==> src/rtl/seg_scan_decoder.sv <==
// Recovers hex digits from a multiplexed 4-digit 7-segment scan by waiting for a
// stable scan window, then decoding the active digit's segment pattern.
module seg_scan_decoder #(
   parameter int STABLE_CYCLES  = 4,
   parameter int TIMEOUT_CYCLES = 1048576
) (
   input  logic       clk_in,
   input  logic       rst,
   input  logic [3:0] dig,
   input  logic [6:0] seg_n,
   output logic [3:0] digit0,
   output logic [3:0] digit1,
   output logic [3:0] digit2,
   output logic [3:0] digit3,
   output logic [3:0] digit_valid,
   output logic       frame_done,
   output logic       seg_err,
   output logic       stale
);

   localparam int IW = $clog2(TIMEOUT_CYCLES + 1);
   localparam logic [7:0]    STAB_EVAL = 8'(STABLE_CYCLES - 2);
   localparam logic [7:0]    STAB_MAX  = 8'(STABLE_CYCLES - 1);
   localparam logic [IW-1:0] IDLE_LAST = IW'(TIMEOUT_CYCLES - 1);
   localparam logic [IW-1:0] IDLE_SAT  = IW'(TIMEOUT_CYCLES);

   logic [10:0]   samp;
   logic [10:0]   held;
   logic [7:0]    stab_cnt;
   logic [IW-1:0] idle_cnt;
   logic [3:0]    digit_r [4];
   logic [3:0]    seen;

   logic          eval;
   logic          one_hot;
   logic [1:0]    idx;
   logic          dec_ok;
   logic [3:0]    dec_val;
   logic [6:0]    lit;
   logic [3:0]    samp_dig;
   logic [3:0]    seen_next;

   assign samp_dig  = samp[10:7];
   assign lit       = ~samp[6:0];
   assign seen_next = seen | samp_dig;

   assign digit0 = digit_r[0];
   assign digit1 = digit_r[1];
   assign digit2 = digit_r[2];
   assign digit3 = digit_r[3];

   // Evaluation fires on the one edge where the stability count steps onto its
   // saturation value, so a held window is judged exactly once.
   assign eval = (samp == held) && (stab_cnt == STAB_EVAL);

   always_comb begin
      one_hot = 1'b1;
      idx     = 2'd0;
      case (samp_dig)
         4'b0001: idx = 2'd0;
         4'b0010: idx = 2'd1;
         4'b0100: idx = 2'd2;
         4'b1000: idx = 2'd3;
         default: one_hot = 1'b0;
      endcase
   end

   always_comb begin
      dec_ok  = 1'b1;
      dec_val = 4'h0;
      case (lit)
         7'b1111110: dec_val = 4'h0;
         7'b0110000: dec_val = 4'h1;
         7'b1101101: dec_val = 4'h2;
         7'b1111001: dec_val = 4'h3;
         7'b0110011: dec_val = 4'h4;
         7'b1011011: dec_val = 4'h5;
         7'b1011111: dec_val = 4'h6;
         7'b1110000: dec_val = 4'h7;
         7'b1111111: dec_val = 4'h8;
         7'b1111011: dec_val = 4'h9;
         7'b1110111: dec_val = 4'hA;
         7'b0011111: dec_val = 4'hB;
         7'b1001110: dec_val = 4'hC;
         7'b0111101: dec_val = 4'hD;
         7'b1001111: dec_val = 4'hE;
         7'b1000111: dec_val = 4'hF;
         default:    dec_ok  = 1'b0;
      endcase
   end

   always_ff @(posedge clk_in or posedge rst) begin
      if (rst) begin
         samp     <= '0;
         held     <= '0;
         stab_cnt <= '0;
      end else begin
         samp <= {dig, seg_n};
         held <= samp;
         if (samp != held)
            stab_cnt <= '0;
         else if (stab_cnt != STAB_MAX)
            stab_cnt <= stab_cnt + 8'd1;
      end
   end

   // A successful capture takes priority over the timeout on the same edge; the
   // idle counter parks one past the expiry value so stale pulses only once.
   always_ff @(posedge clk_in or posedge rst) begin
      if (rst) begin
         for (int i = 0; i < 4; i++) digit_r[i] <= '0;
         digit_valid <= '0;
         seen        <= '0;
         idle_cnt    <= '0;
         frame_done  <= 1'b0;
         seg_err     <= 1'b0;
         stale       <= 1'b0;
      end else begin
         frame_done <= 1'b0;
         seg_err    <= 1'b0;
         stale      <= 1'b0;
         if (eval && one_hot && dec_ok) begin
            digit_r[idx] <= dec_val;
            digit_valid  <= digit_valid | samp_dig;
            idle_cnt     <= '0;
            if (seen_next == 4'b1111) begin
               frame_done <= 1'b1;
               seen       <= '0;
            end else begin
               seen <= seen_next;
            end
         end else begin
            if (eval && one_hot) begin
               seg_err     <= 1'b1;
               digit_valid <= digit_valid & ~samp_dig;
            end
            if (idle_cnt == IDLE_LAST) begin
               stale       <= 1'b1;
               digit_valid <= '0;
               seen        <= '0;
               idle_cnt    <= IDLE_SAT;
            end else if (idle_cnt != IDLE_SAT) begin
               idle_cnt <= idle_cnt + IW'(1);
            end
         end
      end
   end

endmodule
==> config.mk <==
export PLATFORM = asap7
export DESIGN_NAME = seg_scan_decoder
export DESIGN_NICKNAME = d
export VERILOG_FILES = /design/src/rtl/seg_scan_decoder.sv
export SDC_FILE = /design/constraint.sdc
export NUM_CORES = 1
export LEC_CHECK = 0
export BUFFER_PORTS_ARGS = -buffer_cell BUFx2_ASAP7_75t_R
export CELL_PAD_IN_SITES_DETAIL_PLACEMENT = 0
export CELL_PAD_IN_SITES_GLOBAL_PLACEMENT = 2
export CORE_AREA = 1.5 1.5 15.3 15.5
export CORNER = BC
export DETAILED_ROUTE_END_ITERATION = 12
export DIE_AREA = 0 0 16.8 17
export PLACE_DENSITY = 0.63
export SYNTH_ARGS = -nofsm -noshare
export SYNTH_HDL_FRONTEND = slang
export SYNTH_SLANG_ARGS = --single-unit
==> constraint.sdc <==
# times in ps, capacitances in fF
create_clock -name clk_in -period 360 [get_ports clk_in]
set_input_delay 36 -clock clk_in [delete_from_list [all_inputs] [get_ports clk_in]]
set_output_delay 36 -clock clk_in [all_outputs]
set_load 1 [all_outputs]
==> asap7_excerpts/config.mk <==
# Excerpt of asap7/config.mk
# A value set with ?= is a default, which the design's own settings replace.
export DONT_USE_CELLS          = *x1p*_ASAP7* *xp*_ASAP7*
export DONT_USE_CELLS          += SDF* ICG*
export MIN_ROUTING_LAYER       ?= M2
export MIN_CLK_ROUTING_LAYER   ?= M4
export MAX_ROUTING_LAYER       ?= M7
==> asap7_excerpts/tech.lef <==
# Excerpt of asap7/lef/asap7_tech_1x_201209.lef
LAYER M2
  TYPE ROUTING ;
  DIRECTION HORIZONTAL ;
  WIDTH 0.018 ;
  PITCH 0.045 0.036 ;
END M2
LAYER M3
  TYPE ROUTING ;
  DIRECTION VERTICAL ;
  PITCH 0.036 ;
  WIDTH 0.018 ;
END M3
LAYER M4
  TYPE ROUTING ;
  DIRECTION HORIZONTAL ;
  PITCH 0.048 ;
  WIDTH 0.024 ;
END M4
LAYER M5
  TYPE ROUTING ;
  DIRECTION VERTICAL ;
  PITCH 0.048 ;
  WIDTH 0.024 ;
END M5
LAYER M6
  TYPE ROUTING ;
  DIRECTION HORIZONTAL ;
  PITCH 0.064 ;
  WIDTH 0.032 ;
END M6
LAYER M7
  TYPE ROUTING ;
  DIRECTION VERTICAL ;
  PITCH 0.064 ;
  WIDTH 0.032 ;
  TYPE ROUTING ;
  DIRECTION VERTICAL ;
END M7
# Excerpt of asap7/lef/asap7sc7p5t_28_R_1x_220121a.lef
SITE asap7sc7p5t
  CLASS CORE ;
  SIZE 0.054 BY 0.270 ;
END asap7sc7p5t
==> asap7_excerpts/setRC.tcl <==
# Excerpt of asap7/setRC.tcl
# kohm/um and fF/um, for estimates until the routed wires are extracted.
set_layer_rc -layer M2 -resistance 4.62311E-02 -capacitance 1.84542E-01
set_layer_rc -layer M3 -resistance 3.63251E-02 -capacitance 1.53955E-01
set_layer_rc -layer M4 -resistance 2.03083E-02 -capacitance 1.89434E-01
set_layer_rc -layer M5 -resistance 1.93005E-02 -capacitance 1.71593E-01
set_layer_rc -layer M6 -resistance 1.18619E-02 -capacitance 1.76146E-01
set_layer_rc -layer M7 -resistance 1.25311E-02 -capacitance 1.47030E-01
set_wire_rc -signal -resistance 3.23151E-02 -capacitance 1.73323E-01
set_wire_rc -clock -resistance 5.13971E-02 -capacitance 1.44549E-01
==> asap7_excerpts/cells.lib <==
/* An excerpt, not the whole library; the values are those that the flow read. It holds, for a
   selection of cell families, the type with the most total area after synthesis. It also covers
   part of the worst setup path after synthesis. Delay tables are given for some arcs of that path,
   cut to the rows and columns near its slews and loads. All files have the units and conditions of
   the first. Other cells, attributes and tables are omitted. */
/* asap7/lib/NLDM/asap7sc7p5t_AO_RVT_FF_nldm_211120.lib.gz */
library (asap7sc7p5t_AO_RVT_FF_nldm_211120) {
  delay_model : table_lookup;
  capacitive_load_unit (1,ff);
  leakage_power_unit : "1pW";
  time_unit : "1ps";
  voltage_unit : "1V";
  nom_temperature : 0;
  nom_voltage : 0.77;
  operating_conditions (PVT_0P77V_0C) {
    process : 1;
    temperature : 0;
    voltage : 0.77;
  }
  lu_table_template (delay_template_7x7_x1) {
    variable_1 : input_net_transition;
    variable_2 : total_output_net_capacitance;
  }
  cell (AO21x2_ASAP7_75t_R) {
    area : 0.10206;
    pin (Y) {
      direction : output;
      function : "(A1 * A2) + (B)";
      max_capacitance : 92.16;
      timing () {
        related_pin : "A2";
        timing_sense : positive_unate;
        timing_type : combinational;
        cell_fall (delay_template_7x7_x1) {
          index_1 ("5, 10");
          index_2 ("1.44, 2.88");
          values ( \
            "16.7343, 19.2061", \
            "18.0613, 20.5338" \
          );
        }
      }
    }
    pin (A1) {
      direction : input;
      capacitance : 0.619635;
      rise_capacitance : 0.619635;
      fall_capacitance : 0.612907;
    }
    pin (A2) {
      direction : input;
      capacitance : 0.635558;
      rise_capacitance : 0.635482;
      fall_capacitance : 0.635558;
    }
    pin (B) {
      direction : input;
      capacitance : 0.635811;
      rise_capacitance : 0.628616;
      fall_capacitance : 0.635811;
    }
  }
}
/* asap7/lib/NLDM/asap7sc7p5t_OA_RVT_FF_nldm_211120.lib.gz */
library (asap7sc7p5t_OA_RVT_FF_nldm_211120) {
  cell (OAI21x1_ASAP7_75t_R) {
    area : 0.11664;
    leakage_power () {
      value : 91.5746;
    }
    pin (Y) {
      direction : output;
      function : "(!A1 * !A2) + (!B)";
      max_capacitance : 46.08;
    }
    pin (A1) {
      direction : input;
      capacitance : 1.23921;
      rise_capacitance : 1.23921;
      fall_capacitance : 1.22492;
    }
    pin (A2) {
      direction : input;
      capacitance : 1.07892;
      rise_capacitance : 1.07761;
      fall_capacitance : 1.07892;
    }
    pin (B) {
      direction : input;
      capacitance : 1.37889;
      rise_capacitance : 1.37827;
      fall_capacitance : 1.37889;
    }
  }
}
/* asap7/lib/NLDM/asap7sc7p5t_SIMPLE_RVT_FF_nldm_211120.lib.gz */
library (asap7sc7p5t_SIMPLE_RVT_FF_nldm_250407) {
  lu_table_template (delay_template_7x7) {
    variable_1 : input_net_transition;
    variable_2 : total_output_net_capacitance;
  }
  cell (AND2x4_ASAP7_75t_R) {
    area : 0.1458;
    pin (Y) {
      direction : output;
      function : "(A * B)";
      max_capacitance : 184.32;
      timing () {
        related_pin : "B";
        timing_sense : positive_unate;
        timing_type : combinational;
        cell_fall (delay_template_7x7) {
          index_1 ("20, 40, 80");
          index_2 ("2.88, 5.76");
          values ( \
            "18.1853, 20.4022", \
            "22.8465, 25.1844", \
            "29.4255, 31.9446" \
          );
        }
      }
    }
    pin (A) {
      direction : input;
      capacitance : 1.12829;
      rise_capacitance : 1.12829;
      fall_capacitance : 1.10568;
    }
    pin (B) {
      direction : input;
      capacitance : 1.0873;
      rise_capacitance : 1.08537;
      fall_capacitance : 1.0873;
    }
  }
  cell (NAND2x1_ASAP7_75t_R) {
    area : 0.08748;
    cell_leakage_power : 73.0228;
    leakage_power () {
      value : 73.0228;
    }
    pin (Y) {
      direction : output;
      function : "(!A) + (!B)";
      max_capacitance : 46.08;
    }
    pin (A) {
      direction : input;
      capacitance : 1.07898;
      rise_capacitance : 1.07898;
      fall_capacitance : 1.04531;
    }
    pin (B) {
      direction : input;
      capacitance : 1.08055;
      rise_capacitance : 1.07894;
      fall_capacitance : 1.08055;
    }
  }
  cell (OR4x2_ASAP7_75t_R) {
    area : 0.11664;
    pin (Y) {
      direction : output;
      function : "(A) + (B) + (C) + (D)";
      max_capacitance : 92.16;
      timing () {
        related_pin : "C";
        timing_sense : positive_unate;
        timing_type : combinational;
        cell_fall (delay_template_7x7) {
          index_1 ("5, 10, 20, 40");
          index_2 ("2.88, 5.76");
          values ( \
            "34.4198, 39.6615", \
            "35.3186, 40.5636", \
            "37.0467, 42.2917", \
            "40.4303, 45.6838" \
          );
        }
      }
    }
    pin (A) {
      direction : input;
      capacitance : 0.656953;
      rise_capacitance : 0.656953;
      fall_capacitance : 0.655805;
    }
    pin (B) {
      direction : input;
      capacitance : 0.61397;
      rise_capacitance : 0.602273;
      fall_capacitance : 0.61397;
    }
    pin (C) {
      direction : input;
      capacitance : 0.611683;
      rise_capacitance : 0.599487;
      fall_capacitance : 0.611683;
    }
    pin (D) {
      direction : input;
      capacitance : 0.629715;
      rise_capacitance : 0.616013;
      fall_capacitance : 0.629715;
    }
  }
  cell (XNOR2x2_ASAP7_75t_R) {
    area : 0.16038;
    cell_leakage_power : 154.365;
    leakage_power () {
      value : 154.365;
    }
    pin (Y) {
      direction : output;
      function : "(A * B) + (!A * !B)";
      max_capacitance : 92.16;
    }
    pin (A) {
      direction : input;
      capacitance : 1.08224;
      rise_capacitance : 1.07583;
      fall_capacitance : 1.08224;
    }
    pin (B) {
      direction : input;
      capacitance : 1.01434;
      rise_capacitance : 1.01434;
      fall_capacitance : 0.918217;
    }
  }
}
/* asap7/lib/NLDM/asap7sc7p5t_SEQ_RVT_FF_nldm_220123.lib */
library (asap7sc7p5t_SEQ_RVT_FF_nldm_220123) {
  lu_table_template (delay_template_7x7) {
    variable_1 : input_net_transition;
    variable_2 : total_output_net_capacitance;
  }
  cell (DFFASRHQNx1_ASAP7_75t_R) {
    area : 0.37908;
    leakage_power () {
      value : 190.671;
    }
    pin (QN) {
      direction : output;
      function : "IQN";
      max_capacitance : 46.08;
      timing () {
        related_pin : "CLK";
        timing_sense : non_unate;
        timing_type : rising_edge;
        cell_fall (delay_template_7x7) {
          index_1 ("5, 10, 20");
          index_2 ("2.88, 5.76");
          values ( \
            "46.7566, 56.3899", \
            "48.2945, 57.9249", \
            "51.0991, 60.73" \
          );
        }
      }
    }
    pin (CLK) {
      direction : input;
      capacitance : 0.503152;
      rise_capacitance : 0.503152;
      fall_capacitance : 0.502958;
    }
    pin (D) {
      direction : input;
      capacitance : 0.623429;
      rise_capacitance : 0.623429;
      fall_capacitance : 0.620511;
    }
    pin (RESETN) {
      direction : input;
      capacitance : 0.802909;
      rise_capacitance : 0.802909;
      fall_capacitance : 0.800303;
    }
    pin (SETN) {
      direction : input;
      capacitance : 1.16446;
      rise_capacitance : 1.16211;
      fall_capacitance : 1.16446;
    }
    ff (IQN,IQNN) {
      clear : "!SETN";
      clocked_on : "CLK";
      next_state : "!D";
      preset : "!RESETN";
    }
  }
}
Cells and area after synthesis, for the excerpt's cell types:

Cells by type
* DFFASRHQNx1: count 78, area 29.568 um^2
* OAI21x1: count 20, area 2.333 um^2
* XNOR2x2: count 14, area 2.245 um^2
* NAND2x1: count 25, area 2.187 um^2
* AO21x2: count 4, area 0.408 um^2
* OR4x2: count 2, area 0.233 um^2
* AND2x4: count 1, area 0.146 um^2
* other types (26): count 215, area 19.100 um^2
* all cells: count 359, area 56.220 um^2

Worst setup path after synthesis, arc by arc:

No wires, ideal clock.

* path type: register -> register
* clock arrival at the launching flip-flop: 0.0 ps

Arc by arc
* DFFASRHQNx1: timing arc CLK to QN, edges rise to fall, slew at the input 0.0 ps, fanout 5, load capacitance 4.18 fF, cell delay 49.6 ps, output arrival 49.6 ps
* OR4x2: timing arc A to Y, edges fall to fall, slew at the input 33.0 ps, fanout 5, load capacitance 4.07 fF, cell delay 40.6 ps, output arrival 90.2 ps
* OR4x2: timing arc C to Y, edges fall to fall, slew at the input 19.2 ps, fanout 6, load capacitance 4.66 fF, cell delay 40.1 ps, output arrival 130.4 ps
* OR2x2: timing arc B to Y, edges fall to fall, slew at the input 20.6 ps, fanout 1, load capacitance 1.33 fF, cell delay 20.7 ps, output arrival 151.1 ps
* BUFx6f: timing arc A to Y, edges fall to fall, slew at the input 7.9 ps, fanout 6, load capacitance 5.13 fF, cell delay 13.9 ps, output arrival 165.0 ps
* OR3x2: timing arc B to Y, edges fall to fall, slew at the input 7.8 ps, fanout 4, load capacitance 3.41 fF, cell delay 28.3 ps, output arrival 193.3 ps
* OR4x1: timing arc D to Y, edges fall to fall, slew at the input 15.4 ps, fanout 6, load capacitance 3.53 fF, cell delay 36.5 ps, output arrival 229.7 ps
* AND2x4: timing arc B to Y, edges fall to fall, slew at the input 24.0 ps, fanout 4, load capacitance 2.96 fF, cell delay 19.2 ps, output arrival 248.9 ps
* BUFx6f: timing arc A to Y, edges fall to fall, slew at the input 7.7 ps, fanout 10, load capacitance 6.20 fF, cell delay 14.4 ps, output arrival 263.3 ps
* AO21x2: timing arc A2 to Y, edges fall to fall, slew at the input 8.7 ps, fanout 1, load capacitance 0.62 fF, cell delay 16.3 ps, output arrival 279.6 ps

* arrival: 279.6 ps
* data required time: 354.8 ps
* path slack: 75.2 ps

==> results.yml <==
pwr:
  p_total_mw: 0.488
  peakVddDrop_mv: 2.48
  p_per_area_mw_per_mm2: 7240
  leakage_nw: 32.8
sta:
  worst_hold_slack_ps: 8.03
  hold_violations: 0
  worst_slack_ps: 61.9
  finClkSkew_ps: 3.61
  fin_crit_sh_pct: 82.8
  max-slew-margin-rel_pct: 60.7
  setup_viol: 0
  fin_tns_setup_ps: 0
  fmax_mhz: 3350
  slew_viol_final: 0
  fin_crit_ps: 298
  tightest_slew_ps: 126
  rsz0062_at_grt: "no"
detailed_routing:
  drcViolationCount: 0
  vias: 3719
  route.m3.wl_um: 556
  ant_nets: 0
  wl_m4_um: 67
  highest_layer: "M5"
  drt-m2-wl_um: 426
  totalWireLength_um: 1070
  routedWlPerCell_um: 1.80
  viasPerCell: 6.24
  drt_iter0_markers: 92
  drt_pre_antenna_iters: 4
grt:
  grt_overflow_total: 0
  grt_first_pass_wirelength_um: 1750
  track_usage_pct: 4.79
  grt_max_degree: 45
  grt_pass1_vias: 3505
placement:
  dp_cells: 558
  portBuffers: 35
  dp_hpwl_um: 777
  dpl_cell_area_um2: 64.0
  gp_congestion: 0.538
  pre_cts_ws_ps: 70.8
clock_tree:
  ctsLongestPathBuffers: 2
  cts_setup_buffers: 0
  tritoncts: "done"
  cts.sinks: 78
  htreeDepth: 3
  clock_latency_ps: 49
  clk_root_buffer_cell: "BUFx4"
  clk_pin_slew_worst_paths_ps: 19
  cts_made_buffers: 9
  ctsResizeCount: 0
status:
  outcome: "finished, final reports clean"
layout:
  finalNonFillerCells: 596
  fin_util_pct: 35.6
  drive_above_1_share_pct: 31.8
  nets: 502
  fin_area_um2: 67.4
  area_growth_pct: 20.0
  diodes: 0
die:
  core-area_um2: 190
  initial_utilization_pct: 29.6
  rows: 51
  die_area_um2: 286
  die_w_um: 16.8
  io_pins: 36
  die_h_um: 17
min_path:
  hp-start: "seg_n[3]"
  hold_class: "input port to flop"
  whs_endpoint: "samp[3]"
  holdPathStages: 3
run:
  cap_violations: 0
critical_path:
  r2r_start: "samp[5]"
  cp-end-kind: "flop"
  cp-startpoint: "samp[5]"
  critical_path.max_fanout: 23
  arrival_ps: 342
  start_kind: "flop"
  reg2reg_to: "idle_cnt[16]"
  crit_required_ps: 404
  critPathKind: "flop to flop"
  reg2regPathDepth: 8
  ff2ff_setup_slack_ps: 62
yosys:
  synth_most_common_cell: "DFFASRHQNx1"
  async_flop_share_pct: 100
  netlist_area_um2: 56.2
  yosys-top-cells-count: "78 x DFFASRHQNx1, 45 x INVx1, 25 x NAND2x1, 22 x AND3x1, 22 x OR3x1"
  ys_seq_elements: 78
  syn_avg_cell_area_um2: 0.157
  yosysTopAreaCell: "DFFASRHQNx1"
  synth_area_leaders: "DFFASRHQNx1 53%, OAI21x1 4.1%, XNOR2x2 4.0%, NAND2x1 3.9%, OA21x2 3.6%"
  synth_top_area_share_pct: 52.6
  ys_seq_area_share_pct: 52.6
  syn_inst: 359
  synth.yosys.warnings: 1
  synth-main-ff-cell: "DFFASRHQNx1"
  ys_types: 33
==> placed cells by master, fill, tap and decap left out, types with 2 or more instances in the layout <==
| master | count |
|---|---|
| BUFx3 | 2 |
| OR2x2 | 9 |
| OAI21x1 | 20 |
| TIEHIx1 | 78 |
| OR4x1 | 7 |
| AO21x1 | 6 |
| OR5x1 | 8 |
| NOR2x1 | 6 |
| OR4x2 | 2 |
| AND4x1 | 6 |
| NAND3x1 | 3 |
| AND2x2 | 4 |
| AO21x2 | 4 |
| BUFx8 | 2 |
| AO32x1 | 4 |
| DFFASRHQNx1 | 78 |
| XOR2x2 | 9 |
| OA211x2 | 10 |
| AND3x2 | 5 |
| XNOR2x2 | 14 |
| BUFx4 | 9 |
| AND3x1 | 22 |
| NAND2x1 | 25 |
| BUFx6f | 2 |
| BUFx2 | 59 |
| AND5x1 | 4 |
| OA21x2 | 20 |
| INVx1 | 44 |
| OR3x1 | 22 |
==> per-layer routing <==
| metal | global-route usage, % | vias to the layer above |
|---|---|---|
| M3 | 9.93 | 137 |
| M7 | 0 | - |
| M2 | 10.2 | 2142 |
| M6 | 0 | 0 |
| M1 | - | 1405 |
| M5 | 1.23 | 0 |
| M4 | 1.92 | 35 |
==> power breakdown <==
part	switching [mW]	internal, mW	total [mW]
registers	0.00803	0.207	0.215
clock network	0.114	0.113	0.227
logic	0.0270	0.0194	0.0464
total	0.149	0.339	0.488
==> sequential cells by signal (all words and copies together) (netlist names) <==
name and flops:
frame_done 1, seg_err 1, stale 1, stab_cnt 8, held 11, idle_cnt 21
seen 4, digit2 4, samp 11, digit3 4, digit1 4, digit0 4
digit_valid 4
==> logic make-up after synthesis <==
group,Yosys count,synth area share (%)
and+or+nand+nor,126,21.4
DFF,78,52.6
AOI/OAI and AO/OA,67,13.0
buffers and inverters,64,6.28
xor gates and xnor gates,23,6.56
other,1,0.0778
==> repair_timing <==
item	in CTS	in global routing
setup endpoints to repair	0	0
hold endpoints to repair	11	0
hold buffers	22	0
==> layout make-up <==
type	instances	area [um^2]
fill	947	122
clock buffer	14	1.65
tie	78	3.41
tap	102	2.97
timing repair buffer	61	4.62
clock inverter	2	0.160
inverter	45	1.98
sequential	78	29.6
multi-input combinational	216	23.1
==> how the worst max path moves through the flow <==
stage	endpoint	slack, ps	cells after the start
after floorplan	seen[3]	75	9
after global placement	idle_cnt[16]	73	8
after detailed placement	idle_cnt[16]	71	8
after CTS	idle_cnt[16]	69	8
after global routing	idle_cnt[16]	51	8
final	idle_cnt[16]	62	8
==> critical path, stage by stage, from the launching register on <==
cell and delay (ps):
DFFASRHQNx1 72, XNOR2x2 29, AND4x1 22, AND3x1 38, AND2x2 30, OAI21x1 15
BUFx6f 21, AND2x4 28, OA211x2 28
Power figures use the tool's default switching activity.
